$ cat src/rtl/uart_pkg.sv
// uart_pkg: shared UART types, baud/oversample defaults and tick divider helper
package uart_pkg;
    localparam int DEF_CLK_FREQ   = 100_000_000;
    localparam int DEF_BAUD       = 9600;
    localparam int DEF_OVERSAMPLE = 16;
    localparam int DEF_DATA_W     = 8;
    typedef enum logic [2:0] {IDLE, START, DATA, PARITY, STOP, BREAK} rx_state_t;
    function automatic int tick_div(input int clk_freq, input int baud, input int os);
        return clk_freq / (baud * os);
    endfunction
endpackage

$ cat src/rtl/uart_baud_tick.sv
// uart_baud_tick: free-running divider, one-cycle tick every DIV clocks, sync restart
module uart_baud_tick #(
    parameter int DIV = 651
) (
    input  logic clk_i,
    input  logic arst_i,
    input  logic restart,
    output logic tick
);
    localparam int W = DIV > 1 ? $clog2(DIV) : 1;
    logic [W-1:0] cnt;
    assign tick = cnt == W'(DIV - 1);
    always_ff @(posedge clk_i or posedge arst_i)
        if (arst_i) cnt <= '0;
        else cnt <= (restart || tick) ? '0 : cnt + 1'b1;
endmodule

$ cat src/rtl/uart_rx.sv
// uart_rx: oversampling 8N1 UART receiver with one-cycle valid/error pulses.
// Define UART_RX_PARITY_EN for an even parity bit (8E1) and parity_err_o.
module uart_rx
    import uart_pkg::*;
#(
    parameter int CLK_FREQ   = DEF_CLK_FREQ,
    parameter int BAUD       = DEF_BAUD,
    parameter int OVERSAMPLE = DEF_OVERSAMPLE,
    parameter int DATA_W     = DEF_DATA_W
) (
    input  logic              clk_i,
    input  logic              arst_i,
    input  logic              RxD_i,
    output logic [DATA_W-1:0] data_o,
    output logic              valid_o,
    output logic              frame_err_o,
    output logic              parity_err_o
);
    localparam int TICK_DIV = tick_div(CLK_FREQ, BAUD, OVERSAMPLE);
    localparam int SW = $clog2(OVERSAMPLE);
    localparam int BW = DATA_W > 1 ? $clog2(DATA_W) : 1;
    rx_state_t state, state_n;
    logic [1:0] sync;
    logic rx_s, tick, restart, s_half, s_last, b_last;
    logic [SW-1:0] s_cnt, s_cnt_n;
    logic [BW-1:0] b_cnt, b_cnt_n;
    logic [DATA_W-1:0] shift, shift_n, data_n;
    logic par_bad, par_bad_n, valid_n, ferr_n, perr_n;
    assign rx_s   = sync[1];
    assign s_half = s_cnt == SW'(OVERSAMPLE / 2 - 1);
    assign s_last = s_cnt == SW'(OVERSAMPLE - 1);
    assign b_last = b_cnt == BW'(DATA_W - 1);
    uart_baud_tick #(.DIV(TICK_DIV)) u_tick (
        .clk_i(clk_i), .arst_i(arst_i), .restart(restart), .tick(tick)
    );
    always_ff @(posedge clk_i or posedge arst_i)
        if (arst_i) begin
            sync         <= 2'b11;
            state        <= IDLE;
            s_cnt        <= '0;
            b_cnt        <= '0;
            shift        <= '0;
            par_bad      <= 1'b0;
            data_o       <= '0;
            valid_o      <= 1'b0;
            frame_err_o  <= 1'b0;
            parity_err_o <= 1'b0;
        end else begin
            sync         <= {sync[0], RxD_i};
            state        <= state_n;
            s_cnt        <= s_cnt_n;
            b_cnt        <= b_cnt_n;
            shift        <= shift_n;
            par_bad      <= par_bad_n;
            data_o       <= data_n;
            valid_o      <= valid_n;
            frame_err_o  <= ferr_n;
            parity_err_o <= perr_n;
        end
    always_comb begin
        state_n   = state;
        s_cnt_n   = s_cnt;
        b_cnt_n   = b_cnt;
        shift_n   = shift;
        par_bad_n = par_bad;
        data_n    = data_o;
        valid_n   = 1'b0;
        ferr_n    = 1'b0;
        perr_n    = 1'b0;
        restart   = 1'b0;
        if (tick && state != IDLE && state != BREAK)
            s_cnt_n = (s_last || (state == START && s_half)) ? '0 : s_cnt + 1'b1;
        case (state)
            IDLE: begin
                restart = !rx_s;
                state_n = rx_s ? IDLE : START;
                s_cnt_n = '0;
            end
            START: if (tick && s_half) begin
                state_n = rx_s ? IDLE : DATA;
                b_cnt_n = '0;
            end
            DATA: if (tick && s_last) begin
                shift_n   = {rx_s, shift[DATA_W-1:1]};
                b_cnt_n   = b_cnt + 1'b1;
                par_bad_n = 1'b0;
`ifdef UART_RX_PARITY_EN
                state_n   = b_last ? PARITY : DATA;
`else
                state_n   = b_last ? STOP : DATA;
`endif
            end
`ifdef UART_RX_PARITY_EN
            PARITY: if (tick && s_last) begin
                par_bad_n = rx_s ^ (^shift);
                state_n   = STOP;
            end
`endif
            STOP: if (tick && s_last) begin
                state_n = rx_s ? IDLE : BREAK;
                valid_n = rx_s && !par_bad;
                perr_n  = rx_s && par_bad;
                ferr_n  = !rx_s;
                data_n  = (rx_s && !par_bad) ? shift : data_o;
            end
            BREAK: state_n = rx_s ? IDLE : BREAK;
            default: state_n = IDLE;
        endcase
    end
endmodule

$ cat config.mk
export PLATFORM = asap7
export DESIGN_NAME = uart_rx
export DESIGN_NICKNAME = d
export VERILOG_FILES = /design/src/rtl/uart_pkg.sv /design/src/rtl/uart_baud_tick.sv /design/src/rtl/uart_rx.sv
export SDC_FILE = /design/constraint.sdc
export NUM_CORES = 1
export LEC_CHECK = 0
export CAP_MARGIN = 20
export CORE_ASPECT_RATIO = 1.25
export CORE_UTILIZATION = 50
export CORNER = TC
export DETAILED_ROUTE_END_ITERATION = 8
export DONT_BUFFER_PORTS = 1
export MAX_ROUTING_LAYER = M5
export PLACE_DENSITY = 0.8
export SLEW_MARGIN = 20
export SYNTH_ARGS = -nofsm -noshare
export SYNTH_HDL_FRONTEND = slang
export SYNTH_SLANG_ARGS = --single-unit
$ cat constraint.sdc
# times in ps, capacitances in fF
create_clock -name clk_i -period 280 [get_ports clk_i]
set_input_delay 42 -clock clk_i [delete_from_list [all_inputs] [get_ports clk_i]]
set_output_delay 42 -clock clk_i [all_outputs]
set_load 2 [all_outputs]
Yosys cells after proc, flatten, opt, wreduce, memory -nomap -nowiden
Index checks and enable logic that the tools add are counted.
{ "op_classes": {"addsub": 3, "reduce_logical": 16, "eq_ne": 12, "n_mux": 20} }
{ "ops": {"columns": ["cell", "n"], "rows": [
  ["2-to-1 mux 3 bit", 7],
  ["one-hot mux 3 bit (5 select lines)", 1],
  ["2-to-1 mux 4 bit", 3],
  ["adder 10 x 1 -> 10 bit, second input constant", 1],
  ["equality test 10 bit, second input constant", 1],
  ["2-to-1 mux 10 bit", 1],
  ["equality test 3 bit, second input constant", 3],
  ["AND reduction 3 bit", 3],
  ["2-to-1 mux 1 bit", 6],
  ["one-hot mux 3 bit (2 select lines)", 1],
  ["logical AND 1 bit", 5],
  ["adder 4 x 1 -> 4 bit, second input constant", 1],
  ["equality test 4 x 3 -> 1 bit, second input constant", 1],
  ["equality test 4 bit, second input constant", 1],
  ["inequality test 2 bit, second input constant", 2],
  ["nonzero test 2 bit", 2],
  ["adder 3 x 1 -> 3 bit, second input constant", 1],
  ["equality test 3 x 1 -> 1 bit, second input constant", 1],
  ["equality test 3 x 2 -> 1 bit, second input constant", 1],
  ["zero test 3 bit", 1],
  ["inequality test 3 bit, second input constant", 1],
  ["nonzero test 3 bit", 1],
  ["logical OR 1 bit", 2],
  ["2-to-1 mux 2 bit", 1],
  ["other kinds (3)", 3]
]} }
{ "word_totals": {"output_inout_bits": 11, "inputBits": 3, "reg_bits": 40, "wordCells": 60} }

Longest topological paths before layout
Gate-level depths: netlist (run 1).
{ "depth": {"depth_word": 6, "ltp_mapped": 7, "mapped_depth_nobuf": 5} }

By module
Synthesis (run 1) repeated with hierarchy kept, for this count alone.
{ "unflattened": {"hier_cells": 201, "area_unflattened_um2": 29.524} }
{ "modules_own_cells": {"columns": ["module", "cells_each", "area_each_um2", "n_inst", "seq_area_each_um2"], "rows": [
  ["uart_rx", 154, 22.366, 1, 11.372],
  ["uart_baud_tick", 47, 7.159, 1, 3.791]
]} }

Worst setup path after synthesis (run 1)
Ideal clock, no wire load.
{ "synth_timing": {"kind": "register to register", "start": "register u_tick.cnt[0]", "end": "register u_tick.cnt[9]", "path_stages_with_launch": 6, "path_slack_ps": -9.6, "synth_period_minus_slack_ps": 289.6, "arrival_time_ps": 271.1, "setup_ps": 18.5, "required_ps": 261.5, "path_buffers": 0, "cell_sequence": "DFFASRHQNx1 > OR5x2 > OR3x1 > OR3x1 > XOR2x2 > AND2x4"} }
{ "synth_between": {"elab_chain_len": 3, "elab_cells_between_ends": 4, "classes_between": "add/sub: 1; eq/ne: 1; mux: 1; reduce/logical: 1"} }
{ "synth_rtl": {"columns": ["element", "line", "text"], "rows": [
  ["start: declaration", "uart_baud_tick.sv:11", "logic [W-1:0] cnt;"],
  ["start signal: assignment", "uart_baud_tick.sv:15", "else cnt <= (restart || tick) ? '0 : cnt + 1'b1;"],
  ["branches (longest 2 deep; another with adder 10 x 1 -> 10 bit)", null, null],
  ["2-to-1 mux 10 bit (*)", "uart_baud_tick.sv:15", null]
]} }
Every way passes the cells marked *.
A chain may end at the register's enable or synchronous reset.

Worst setup path in the final report (run 1)
{ "layout_timing": {"start": "register u_tick.cnt[0]", "end": "register s_cnt[2]"} }
{ "layout_between": {"elab_chain_len": 4} }
{ "layout_rtl": {"columns": ["element", "line", "text"], "rows": [
  ["equality test 10 bit", "uart_baud_tick.sv:12", "assign tick = cnt == W'(DIV - 1);"],
  ["logical AND 1 bit (2 in series)", "uart_rx.sv:71", "if (tick && state != IDLE && state != BREAK)"],
  ["nonzero test 2 bit (no line)", null, null],
  ["end signal: assignment", "uart_rx.sv:51", "s_cnt <= s_cnt_n;"],
  ["end: declaration", "uart_rx.sv:25", "logic [SW-1:0] s_cnt, s_cnt_n;"]
]} }
No other way between the ends.

==> results summary, run 1 <==
The run finished, with violations left. The checks that failed: negative setup slack. Pin placement for this block handled 14 I/O pins. The highest net fanout along the worst path came out at 8. The post-layout instance area came out at 37.5 um^2. The clock root buffer is BUFx2_ASAP7_75t_R. Across all layers, the routed design uses 1943 vias. The die boundary height came out at 10.7 um. The share of the synthesized area in compound gates (AO/OA/AOI/OAI) is 14.2%. The deepest clock path buffer count is 2. The worst setup skew after layout is 6.10 ps. Setup repair after global routing could not meet its margin everywhere. Global routing used 8.56% of the available tracks. In this run the tool buffered the top-level ports with 0 buffer cells. The net count of the finished layout is 276.

The relative slew slack came out at 78.2%. The via-per-instance ratio came out at 5.75. The residual overflow from global routing is 0.

In this run the critical register-to-register path is captured at s_cnt[2]. The arithmetic-cell share of the synthesized area counting full adders, half adders and majority gates is 0%. The warning count from the yosys run came out at 1. The number of iterations in the first detailed-routing pass came out at 3.

The half-perimeter wire length after detailed placement is 361 um. The synthesized netlist occupies a cell area of 30.6 um^2. The post-synthesis sequential area ratio is 49.5%. The wire length per cell is 1.39 um. The non-filler instance count after layout came out at 338.

The maximum clock rate came out at 3560 MHz. The global-route wire length before repair is 805 um. The die covers 96.7 um^2. The core region is 60.2 um^2.

The worst setup path is launched from a flip-flop. From synthesis to final layout, the design area changed by 22.5%. The layer with the highest usage after global routing is M3.

The final hold slack is 4.68 ps. Counting every sink on the clock net gives 40. The worst path arrival time came out at 319 ps.

Clock-pin slew was measured on the worst setup and hold paths at 40 ps. The number of antenna diodes in the final layout is 0. The count of filler cells inserted in the layout came out at 285. TritonCTS built the clock tree. The overall power is 0.214 mW.

The critical path launch point is u_tick.cnt[0]. Once routing completed, OpenROAD measured the worst setup slack at -1.04 ps. In the routed design, unresolved DRC markers number 0. The number of maximum-capacitance violations is 0.

The post-route netlist has 32.8% of its cells at a drive strength greater than 1. The initial core utilization came out at 50.8%. The M4 routing resource usage after global routing is 1.36%. By area, the combinational part of the netlist is dominated by simple AND/OR/NAND/NOR gates. The count of final max-slew check failures is 0.

The simple-gate portion of the synthesized area came out at 26.1%. The number of different library cells used by synthesis comes to 34. The remaining antenna violation count after routing came out at 0. The number of placed cells counting well taps came out at 321. The cell row count is 32.

The total wirelength of the detailed-routed design is 470 um. The placement-stage cell area came out at 35.9 um^2. Dividing total power by cell area gives a power density of 5710 mW/mm^2. The horizontal die dimension came out at 9.00 um. In this run the mean area of a mapped cell was 0.152 um^2.

The number of DRC violations after detailed-routing iteration 0 is 28. The final cell utilization of the core is 62.3%. The via count of the first global-routing pass is 1858.

The path class of the tightest hold or removal check is in -> async. The number of hold violations in the final report is 0. The pin slew with the least headroom to its limit is 69.6 ps. The clock reaches the later pin of the worst-skew pair after 55 ps.

The number of H-tree levels came out at 2. The congestion estimate from routability-driven global placement came to 0.596. Setup slack on the worst reg-to-reg path comes out at -1 ps.

The shortest clock period the worst path allows after layout is 281 ps. The count of cells along the worst register-to-register path is 6. The kind of critical path is reg -> reg. The fraction of synthesized cell area in xor and xnor cells is 3.14%. The capture point of the worst path is s_cnt[2]. After technology mapping, the gate count stands at 201. The final critical path takes up 100% of the cycle. The worst IR drop on VDD is 0.00185 V. The leakage power of the design is 32.1 nW. At the worst endpoint, the required time is 318 ps. The launch point of the worst reg-to-reg path is u_tick.cnt[0]. Global routing used 14.0% of the available M2 tracks.

STA classifies the critical path endpoint as a flip-flop. Counting the buffers created by CTS gives 5. The flop and latch count out of synthesis is 40.

The largest net degree at the start of global routing came out at 24. The number of endpoints failing setup at the final stage came out at 1. For this run, global-route usage on M3 was measured as 14.1%.
## report_power, final
part,switching (mW),internal [mW],leakage (nW)
logic,0.00811,0.00189,25.1
registers,0.000337,0.0963,5.89
clock network,0.0571,0.0504,1.08
## layer usage
metal	vias up	wire length [um]
M7	-	0
M2	1080	171
M5	0	13
M4	9	34
M6	0	0
M3	83	251
M1	771	-
## how the worst min path moves through the flow
stage,startpoint,endpoint,slack [ps],cells after the start
after floorplan,RxD_i,sync[0],32,0
after global placement,RxD_i,sync[0],32,0
after detailed placement,RxD_i,sync[0],32,0
after CTS,arst_i,u_tick.cnt[9],6,3
after global routing,arst_i,u_tick.cnt[9],5,3
final,arst_i,u_tick.cnt[9],5,3
## flip-flops by register name, indices dropped and copies added, names as in the netlist
signal,cells
state,3
frame_err_o,1
shift,8
valid_o,1
data_o,8
s_cnt,4
sync,2
u_tick.cnt,10
b_cnt,3
## placed cells by master, fill, tap and decap left out, types with 2 or more instances in the layout
cell type	n
AO22x1_ASAP7_75t_R	2
OR4x1_ASAP7_75t_R	10
INVx2_ASAP7_75t_R	2
AND2x2_ASAP7_75t_R	15
NAND2x1_ASAP7_75t_R	13
XNOR2x2_ASAP7_75t_R	3
AND3x1_ASAP7_75t_R	11
AOI21x1_ASAP7_75t_R	15
AND2x4_ASAP7_75t_R	8
DFFASRHQNx1_ASAP7_75t_R	40
BUFx10_ASAP7_75t_R	2
NOR2x2_ASAP7_75t_R	2
OR5x1_ASAP7_75t_R	4
OR3x1_ASAP7_75t_R	8
INVx1_ASAP7_75t_R	25
BUFx6f_ASAP7_75t_R	5
OR2x2_ASAP7_75t_R	3
AO21x1_ASAP7_75t_R	2
XOR2x2_ASAP7_75t_R	3
BUFx3_ASAP7_75t_R	25
OAI21x1_ASAP7_75t_R	4
AOI22x1_ASAP7_75t_R	2
NOR2x1_ASAP7_75t_R	2
TIEHIx1_ASAP7_75t_R	40
OA21x2_ASAP7_75t_R	8
BUFx2_ASAP7_75t_R	10
## what timing repair did
item                                   CTS  global route
resized for setup                        0             0
hold buffers                             5             0
endpoints found under the hold margin    6             0
setup endpoints to repair                2             8
pin swaps                                2             4
setup buffers                            2             2
## kinds of logic after synthesis
logic type	Yosys count
compound gates	37
xor+xnor	6
buf+inv	36
flops	40
other cells	2
simple gates	80
## cell type report
type | count | area (um^2) | share of cell area, %
clock buffer | 7 | 0.773 | 2.06
clock inverter | 1 | 0.102 | 0.272
inverter | 27 | 1.21 | 3.23
multi-input combinational | 123 | 13.3 | 35.5
sequential | 40 | 15.2 | 40.5
tap | 64 | 1.87 | 4.98
tie | 41 | 1.79 | 4.78
timing repair buffer | 35 | 3.28 | 8.75
## cells in the mapped netlist, drive strengths merged
library cell	number	area, um^2
DFFASRHQN	40	15.2
OR5	5	0.598
OA21	8	0.816
NOR2	4	0.467
TIELO	1	0.0437
AOI22	2	0.292
OR2	3	0.262
OA22	1	0.146
OAI21	4	0.467
TIEHI	1	0.0437
OR4	10	1.02
AND2	23	2.48
OAI22	1	0.146
NOR3	1	0.160
AND4	1	0.102
AND3	11	0.962
AO32	1	0.117
BUF	9	0.860
AOI211	1	0.175
XOR2	3	0.481
AOI21	15	1.75
AO21	2	0.175
AO22	2	0.262
INV	27	1.20
NAND2	13	1.14
OR3	9	0.802
XNOR2	3	0.481
## critical path, stage by stage (launching register included)
cell                     delay (ps)
DFFASRHQNx1_ASAP7_75t_R          69
NAND2x1_ASAP7_75t_R              12
OR5x1_ASAP7_75t_R                60
BUFx6f_ASAP7_75t_R               30
OR5x1_ASAP7_75t_R                44
XNOR2x2_ASAP7_75t_R              32
AND2x2_ASAP7_75t_R               19
## metrics by stage
stage	worst slack (ps)	setup TNS (ps)
floorplan	-1.66	-1.88
global placement	3.98	0
detailed placement	0.949	0
CTS	-3.59	-3.59
global route	-9.67	-29.1
finish	-1.04	-1.04
No activity file was read; power rests on OpenSTA's default activity.
==> run 2, diff against run 1 <==
--- a/config.mk
+++ b/config.mk
@@ -16,4 +16,6 @@
 export SLEW_MARGIN = 20
 export SYNTH_ARGS = -nofsm -noshare
 export SYNTH_HDL_FRONTEND = slang
+export SYNTH_HIERARCHICAL = 1
+export SYNTH_MINIMUM_KEEP_SIZE = 0
 export SYNTH_SLANG_ARGS = --single-unit
==> run 2 against run 1 <==
First-iteration DRC count grew 14%. The flow still finishes with violations (negative setup slack). Critical path depth up 1. Largest cell class unchanged. Register-to-register slack got worse by 7 ps. Highest routed layer unchanged.
==> results summary, run 2 <==
The number of hold violations in the final report is 0 (unchanged). The global placement routability congestion is 0.518 (-13%). The deepest clock path buffer count is 2 (unchanged). The post-synthesis sequential area ratio is 51.4% (+1.8 points). The proportion of power drawn by combinational gates came out at 4.8% (about the same).

The power density over the cells is 5890 mW/mm^2 (+3.1%). The highest net fanout along the worst path is 6 (-2). The count of buffers inserted at the top-level ports is 0 (unchanged).

The setup slack at placement is -9.25 ps (-10.2 ps). The M3 wirelength from detailed routing came out at 260 um (+3.6%). The final worst-path setup slack is -7.66 ps (-6.62 ps). The proportion of layout cells with a drive suffix above 1 came to 28.4% (-4.4 points). The share of the cycle needed by the critical path after routing was 103% (+2.4 points). The horizontal die dimension is 8.87 um (-1.4%).

The number of H-tree levels is 2 (unchanged). The share of synthesized registers carrying an async set or reset came out at 100% (unchanged). The placeable core region was 56.9 um^2 (-5.4%). The via count came out at 1955 (+0.62%). The wire length per cell is 1.39 um (about the same).

The worst setup path is captured at a flip-flop. Ranked by instance count, the synthesized netlist is headed by 40 x DFFASRHQNx1_ASAP7_75t_R, 32 x INVx1_ASAP7_75t_R, 20 x AND3x1_ASAP7_75t_R, 19 x NAND2x1_ASAP7_75t_R, 12 x OA21x2_ASAP7_75t_R. The number of remaining DRC errors came out at 0 (unchanged). The count of cell types in the netlist came out at 33 (-2.9%).

The shortest clock period the worst path allows after layout came out at 288 ps (+6.62 ps). By area the synthesized netlist is led by DFFASRHQNx1_ASAP7_75t_R 51%, AND3x1_ASAP7_75t_R 5.9%, NAND2x1_ASAP7_75t_R 5.6%. The worst setup path is launched from a flip-flop. More flip-flops sit in one register than any other, and that register is u_tick/cnt. The worst path arrival time is 324 ps (+5 ps). The cell row count is 31 (-3.1%). The maximum clock rate came out at 3480 MHz (-2.3%).

The post-layout net count came out at 273 (-1.1%). In the synthesized netlist the dominant register cell turns out to be DFFASRHQNx1_ASAP7_75t_R. The number of cells produced by synthesis is 201 (unchanged). The mean post-synth cell area came out at 0.147 um^2 (-3.5%).

The flip-flop count of the largest register after layout is 10 (unchanged). The largest registers in the layout are u_tick/cnt: 10 flops, data_o: 8 flops, shift: 8 flops. The switching fraction of total power is 30.5% (-0.077 points). The source-to-sink clock delay at the later pin of the worst-skew pair is 54 ps (about the same). The final hold slack is 16.4 ps (+11.7 ps). The pin slew with the least headroom to its limit is 83.4 ps (+13.8 ps). Leaving out fill and tap cells, the most frequent cells in the layout are 40 x DFFASRHQNx1_ASAP7_75t_R, 40 x TIEHIx1_ASAP7_75t_R, 31 x INVx1_ASAP7_75t_R, 19 x NAND2x1_ASAP7_75t_R, 19 x BUFx3_ASAP7_75t_R. The remaining antenna violation count after routing came out at 0 (unchanged). The routed length on M4 is 35 um (+2.9%). The half-perimeter wire length after detailed placement is 350 um (-2.9%).

The total clock buffers created by CTS came out at 5 (unchanged). The via count of the first global-routing pass is 1856 (-0.11%). The leakage power of the design is 30.1 nW (-6.1%). The portion of total power attributed to sequential cells is 45.2% (about the same). The number of iterations in the first detailed-routing pass is 2 (-1).

The fraction of synthesized cell area taken by the top area cell type was 51.4% (+1.8 points). The clock power share came out at 50.0% (-0.2 points). The via-per-instance ratio is 5.87 (+2.1%). The count of filler cells inserted in the layout came out at 294 (+3.2%).

The biggest area contributor in the post-synthesis netlist is DFFASRHQNx1_ASAP7_75t_R. The kind of critical path is reg -> reg. The area overhead of the layout relative to synthesis is 23.2%.

The final reports fail on negative setup slack. The overall track demand over capacity in global routing came out at 8.48% (-0.090 points). The flop and latch count out of synthesis is 40 (unchanged). Setup repair after global routing could not meet its margin everywhere. The number of top-level design ports came out at 14 (unchanged). The residual overflow from global routing is 0 (unchanged). The initial core utilization is 51.8% (+1.0 points). The antenna diode count came out at 0 (unchanged).

The warning count from the yosys run is 33 (+32). The data required time at the worst endpoint came out at 317 ps (about the same). The net switching power came out at 0.0653 mW (-0.26%).

The worst IR drop on VDD is 0.00229 V (+24%). The clock root buffer is BUFx2_ASAP7_75t_R. The relative slew slack came to 73.9% (-4.3 points).

The total wirelength of the detailed-routed design was 463 um (-1.5%). The global-route wire length before repair is 802 um (-0.37%). The number of maximum-capacitance violations is 0 (unchanged). The post-route M2 wirelength came out at 158 um (-7.6%).

The flow ran to the end, but the final reports show violations. The internal power was 0.149 mW (about the same). The die boundary height is 10.6 um (-1.4%). The worst hold path class is in -> reg. The area of the die is 94.0 um^2 (-2.8%). The clock transition time at the flip-flop clock pins of the worst setup and hold paths is 38 ps (about the same).

The worst setup skew after layout came out at 5.28 ps (-0.813 ps). The number of clock sinks seen by CTS is 40 (unchanged). The number of DRC violations after detailed-routing iteration 0 is 32 (+14%).

Yosys instantiated no cell more often than DFFASRHQNx1_ASAP7_75t_R. TritonCTS built the clock tree. The largest net degree at the start of global routing came out at 24 (unchanged). The overall power was 0.214 mW (about the same). The netlist area before placement is 29.5 um^2 (-3.5%). The count of final max-slew check failures came to 0 (unchanged). The number of endpoints failing setup at the final stage is 14 (+13).
## run 2: cell types whose count changed after synthesis, moves of 4 or more
cell	before	now
AND3x1_ASAP7_75t_R	11	20
OR4x1_ASAP7_75t_R	10	2
AND2x2_ASAP7_75t_R	15	8
AND2x4_ASAP7_75t_R	8	1
AO21x1_ASAP7_75t_R	2	8
AOI21x1_ASAP7_75t_R	15	9
INVx1_ASAP7_75t_R	26	32
NAND2x1_ASAP7_75t_R	13	19
AND5x1_ASAP7_75t_R	0	4
BUFx3_ASAP7_75t_R	4	0
OA21x2_ASAP7_75t_R	8	12
OR3x1_ASAP7_75t_R	8	4
## run 2: logic make-up (layout without fill, tap and decap cells)
group	count (synthesis)	after routing	share of synthesized area (%)
simple gates	73	73	23.0
compound gates	42	42	15.7
flops	40	40	51.4
buf+inv	39	71	7.36
xor+xnor	4	4	2.17
other cells	3	41	0.444
## run 2: per-layer routing
layer	vias to the layer above	track usage (%)	part of all wire, %
M7	-	-	0
M6	0	-	0
M5	0	1.42	1.7
M4	10	1.95	7.6
M3	84	15.2	56
M2	1093	12.6	34
M1	768	-	-
## run 2: power by group through the flow
stage,Clock (mW),Combinational (mW),Sequential (mW)
floorplan,0,0.00760,0.100
global placement,0,0.00831,0.101
detailed placement,0,0.00834,0.101
CTS,0.108,0.00987,0.0968
global route,0.113,0.0111,0.0967
finish,0.107,0.0102,0.0968
## run 2: stage by stage
step / setup TNS (ps) / utilization (%) / cell area, um^2 / instances
after global routing: -227 / 63.9 / 36.4 / 333
after floorplan: -339 / - / 31.4 / 239
final: -85.4 / 63.9 / 36.4 / 333
after global placement: -39.9 / 60.7 / 34.6 / 316
after CTS: -77.3 / 63.7 / 36.3 / 332
after detailed placement: -73.4 / 60.7 / 34.6 / 316
## run 2: final cells by class
type	instances	area [um^2]	area share, %
sequential	40	15.2	41.7
multi-input combinational	119	12.4	34.2
timing repair buffer	31	2.87	7.90
tap	62	1.81	4.97
tie	41	1.79	4.93
inverter	32	1.43	3.93
clock buffer	7	0.773	2.13
clock inverter	1	0.102	0.281
## run 2: worst paths after layout
path / startpoint / endpoint / slack, ps / cells past startpoint
setup / recovery: u_tick/cnt[1] / b_cnt[2] / -8 / 7
setup reg to reg: u_tick/cnt[1] / b_cnt[2] / -8 / 7
max in group asynchronous: arst_i / state[0] / 160 / 5
hold reg to reg: sync[0] / sync[1] / 45 / 1
min in group asynchronous: arst_i / u_tick/cnt[9] / 18 / 4
hold / removal: RxD_i / sync[0] / 16 / 3
## run 2: timing repair
item | 4_1_cts | 5_1_grt
resized for setup | 7 | 0
endpoints found under the hold margin | 18 | 2
hold buffers | 6 | 1
cloned | 1 | 0
pin swaps | 0 | 3
setup endpoints to repair | 16 | 24
setup buffers | 1 | 0
## run 2: critical path, stage by stage (launching register included)
cell                     delay (ps)
DFFASRHQNx1_ASAP7_75t_R          69
INVx1_ASAP7_75t_R                15
AND5x2_ASAP7_75t_R               43
AND2x4_ASAP7_75t_R               22
AND4x2_ASAP7_75t_R               46
AND2x2_ASAP7_75t_R               28
AND3x1_ASAP7_75t_R               25
AO221x1_ASAP7_75t_R              20
==> run 3, diff against run 2 <==
--- a/config.mk
+++ b/config.mk
@@ -13,6 +13,7 @@
 export DONT_BUFFER_PORTS = 1
 export MAX_ROUTING_LAYER = M5
 export PLACE_DENSITY = 0.8
+export SKIP_CTS_REPAIR_TIMING = 1
 export SLEW_MARGIN = 20
 export SYNTH_ARGS = -nofsm -noshare
 export SYNTH_HDL_FRONTEND = slang
==> run 3 against run 2 <==
The flow still finishes with violations (negative setup slack). Sequential cell count unchanged. Fmax decreased by 0.75%. Wire length decreased by 1.1%. Sequential power about the same. Final cell count decreased by 0.30%. Worst setup slack got worse by 2.2 ps. Sequential share of layout area increased by 0.084 points. Non-clock buffer count decreased by 1. Largest cell class unchanged.
==> results summary, run 3 (synthesized netlist as in run 2, its figures left out) <==
The run finished, with violations left. The checks that failed: negative setup slack. The relative slew slack came to 74.3% (+0.31 points). The wire length per cell was 1.38 um (-0.78%). The top routing layer in use is M5.

In this run the worst setup path terminates at data_o[7]. The half-perimeter wire length after detailed placement is 350 um (unchanged). The antenna diode count came out at 0 (unchanged). The global-route wire length before repair is 772 um (-3.7%). The number of maximum-capacitance violations was 0 (unchanged).

The routed length on M4 is 31 um (-11%). The via count is 1968 (+0.66%). In the final layout, the registers with the most flip-flops are u_tick/cnt: 10 flops, data_o: 8 flops, shift: 8 flops. The kind of launch point of the worst setup path is a flip-flop. The placeable core region is 56.9 um^2 (unchanged).

The count of cells along the worst register-to-register path came out at 7 (unchanged). The number of hold violations in the final report is 0 (unchanged). The maximum clock rate is 3450 MHz (-0.75%). The share of the cycle needed by the critical path after routing came out at 104% (+0.77 points). The highest net fanout along the worst path was 8 (+2).

The total wirelength of the detailed-routed design is 458 um (-1.1%). The source-to-sink clock delay at the later pin of the worst-skew pair came out at 54 ps (about the same). The worst setup skew after layout is 5.26 ps (-0.0279 ps). TritonCTS built the clock tree.

The horizontal die dimension is 8.87 um (unchanged). In this run the most critical hold path is launched from RxD_i. The setup slack of the most critical reg-to-reg path was -10 ps (-2 ps). The leakage power of the design came out at 30.1 nW (-0.23%). The residual overflow from global routing came out at 0 (unchanged). The number of DRC violations after detailed-routing iteration 0 is 30 (-6.3%).

The number of H-tree levels is 2 (unchanged). For this design, the slowest cell found on the critical path is DFFASRHQNx1_ASAP7_75t_R. The M3 wirelength from detailed routing is 253 um (-2.7%). The number of remaining DRC errors is 0 (unchanged). The count of final max-slew check failures is 0 (unchanged). The largest net degree at the start of global routing is 24 (unchanged). The flip-flop count of the largest register after layout was 10 (unchanged). The deepest clock path buffer count came out at 2 (unchanged). The critical path is of the reg -> reg type. The number of endpoints failing setup at the final stage came out at 20 (+6). The worst IR drop on VDD was 0.00229 V (-0.16%). The count of filler cells inserted in the layout came to 289 (-1.7%).

The setup TNS was -114 ps (-28.6 ps). The setup slack at placement was -9.25 ps (unchanged). The number of top-level design ports is 14 (unchanged).

The min-delay analysis places its worst path in the category in -> reg. The maximum single-stage delay on the critical path is 69 ps (about the same). The critical path goes through INVx1 > AND5x2 > AND2x4 > AND4x2 > AND3x4 > BUFx6f > OA21x2. The pin slew with the least headroom to its limit was 82.4 ps (-0.983 ps). The final worst-path setup slack is -9.82 ps (-2.17 ps). The end of the worst register-to-register path is data_o[7]. The area of the die came out at 94.0 um^2 (unchanged). The post-layout net count came out at 272 (-0.37%). The launch point of the worst reg-to-reg path is u_tick/cnt[1]. The overall track demand over capacity in global routing came out at 8.18% (-0.29 points). The number of clock sinks seen by CTS is 40 (unchanged). The total clock buffers created by CTS came out at 5 (unchanged). The remaining antenna violation count after routing came out at 0 (unchanged). The global placement routability congestion is 0.518 (unchanged). The post-layout instance area came out at 36.3 um^2 (-0.20%).

The critical path starts at u_tick/cnt[1]. The placement-stage cell area came out at 34.6 um^2 (unchanged). The proportion of layout cells with a drive suffix above 1 came out at 28.1% (-0.27 points). The library cells used most frequently in the layout, excluding fill and tap cells, are 40 x DFFASRHQNx1_ASAP7_75t_R, 40 x TIEHIx1_ASAP7_75t_R, 31 x INVx1_ASAP7_75t_R, 19 x NAND2x1_ASAP7_75t_R, 19 x BUFx3_ASAP7_75t_R. The shortest clock period the worst path allows after layout is 290 ps (+2.17 ps).

The power density over the cells came out at 5890 mW/mm^2 (about the same). The count of buffers inserted at the top-level ports was 0 (unchanged). The initial core utilization came to 51.8% (unchanged). Counting flops per register, the top entry is u_tick/cnt.

The post-route M2 wirelength was 164 um (+3.8%). The root buffer cell chosen for the clock tree is BUFx2_ASAP7_75t_R. The number of iterations in the first detailed-routing pass is 2 (unchanged). The via-per-instance ratio was 5.93 (+0.97%). The cell row count came out at 31 (unchanged).

The worst setup path is captured at a flip-flop. The data required time at the worst endpoint came out at 318 ps (about the same). The via count of the first global-routing pass came to 1787 (-3.7%). The area overhead of the layout relative to synthesis came out at 22.9%. The die boundary height came out at 10.6 um (unchanged). Setup repair after global routing could not meet its margin everywhere. The worst path arrival time came to 328 ps (+3 ps).

The clock transition time at the flip-flop clock pins of the worst setup and hold paths is 38 ps (about the same).
run 3: changes by cell type in the layout (fill, tap and decap cells not counted):
cell               delta
BUFx2_ASAP7_75t_R     -1
run 3: per-layer routing:
layer	track usage (%)	vias to the layer above
M7	-	-
M3	14.4	80
M5	1.42	0
M1	-	766
M6	-	0
M2	12.4	1112
M4	1.95	10
run 3: per-stage QoR:
step,power [mW],instances,util [%],hold WS (ps)
6_report,0.214,332,63.7,16.3
5_1_grt,0.220,332,63.7,12.6
4_1_cts,0.213,324,62.2,-35.6
3_5_place_dp,0.109,316,60.7,31.7
3_3_place_gp,0.109,316,60.7,31.7
2_1_floorplan,0.108,239,-,31.6
run 3: cell type report:
| cell class | instances | area, um^2 | area share (%) |
|---|---|---|---|
| Clock buffer | 7 | 0.773 | 2.13 |
| Clock inverter | 1 | 0.102 | 0.281 |
| Inverter | 32 | 1.43 | 3.94 |
| Multi-Input combinational cell | 119 | 12.4 | 34.2 |
| Sequential cell | 40 | 15.2 | 41.8 |
| Tap cell | 62 | 1.81 | 4.98 |
| Tie cell | 41 | 1.79 | 4.94 |
| Timing Repair Buffer | 30 | 2.80 | 7.71 |
run 3: how the worst min path moves through the flow:
stage / depth (start not counted) / endpoint / slack [ps]
after global routing: 3 / sync[0] / 13
after CTS: 0 / sync[0] / -36
after global placement: 0 / sync[0] / 32
after floorplan: 0 / sync[0] / 32
after detailed placement: 0 / sync[0] / 32
final: 3 / sync[0] / 16
run 3: worst max-delay path, delay by kind of cell (launching register included):
family,cells,cell delay [ps]
AO/OA/AOI/OAI,1,21
AND/OR/NAND/NOR,4,147
buffers and inverters,2,35
flip-flops,1,69
run 3: power breakdown:
part / internal [mW] / switching, mW / total [mW]
registers: 0.0963 / 0.000494 / 0.0968
clock network: 0.0504 / 0.0566 / 0.107
logic: 0.00187 / 0.00810 / 0.00999
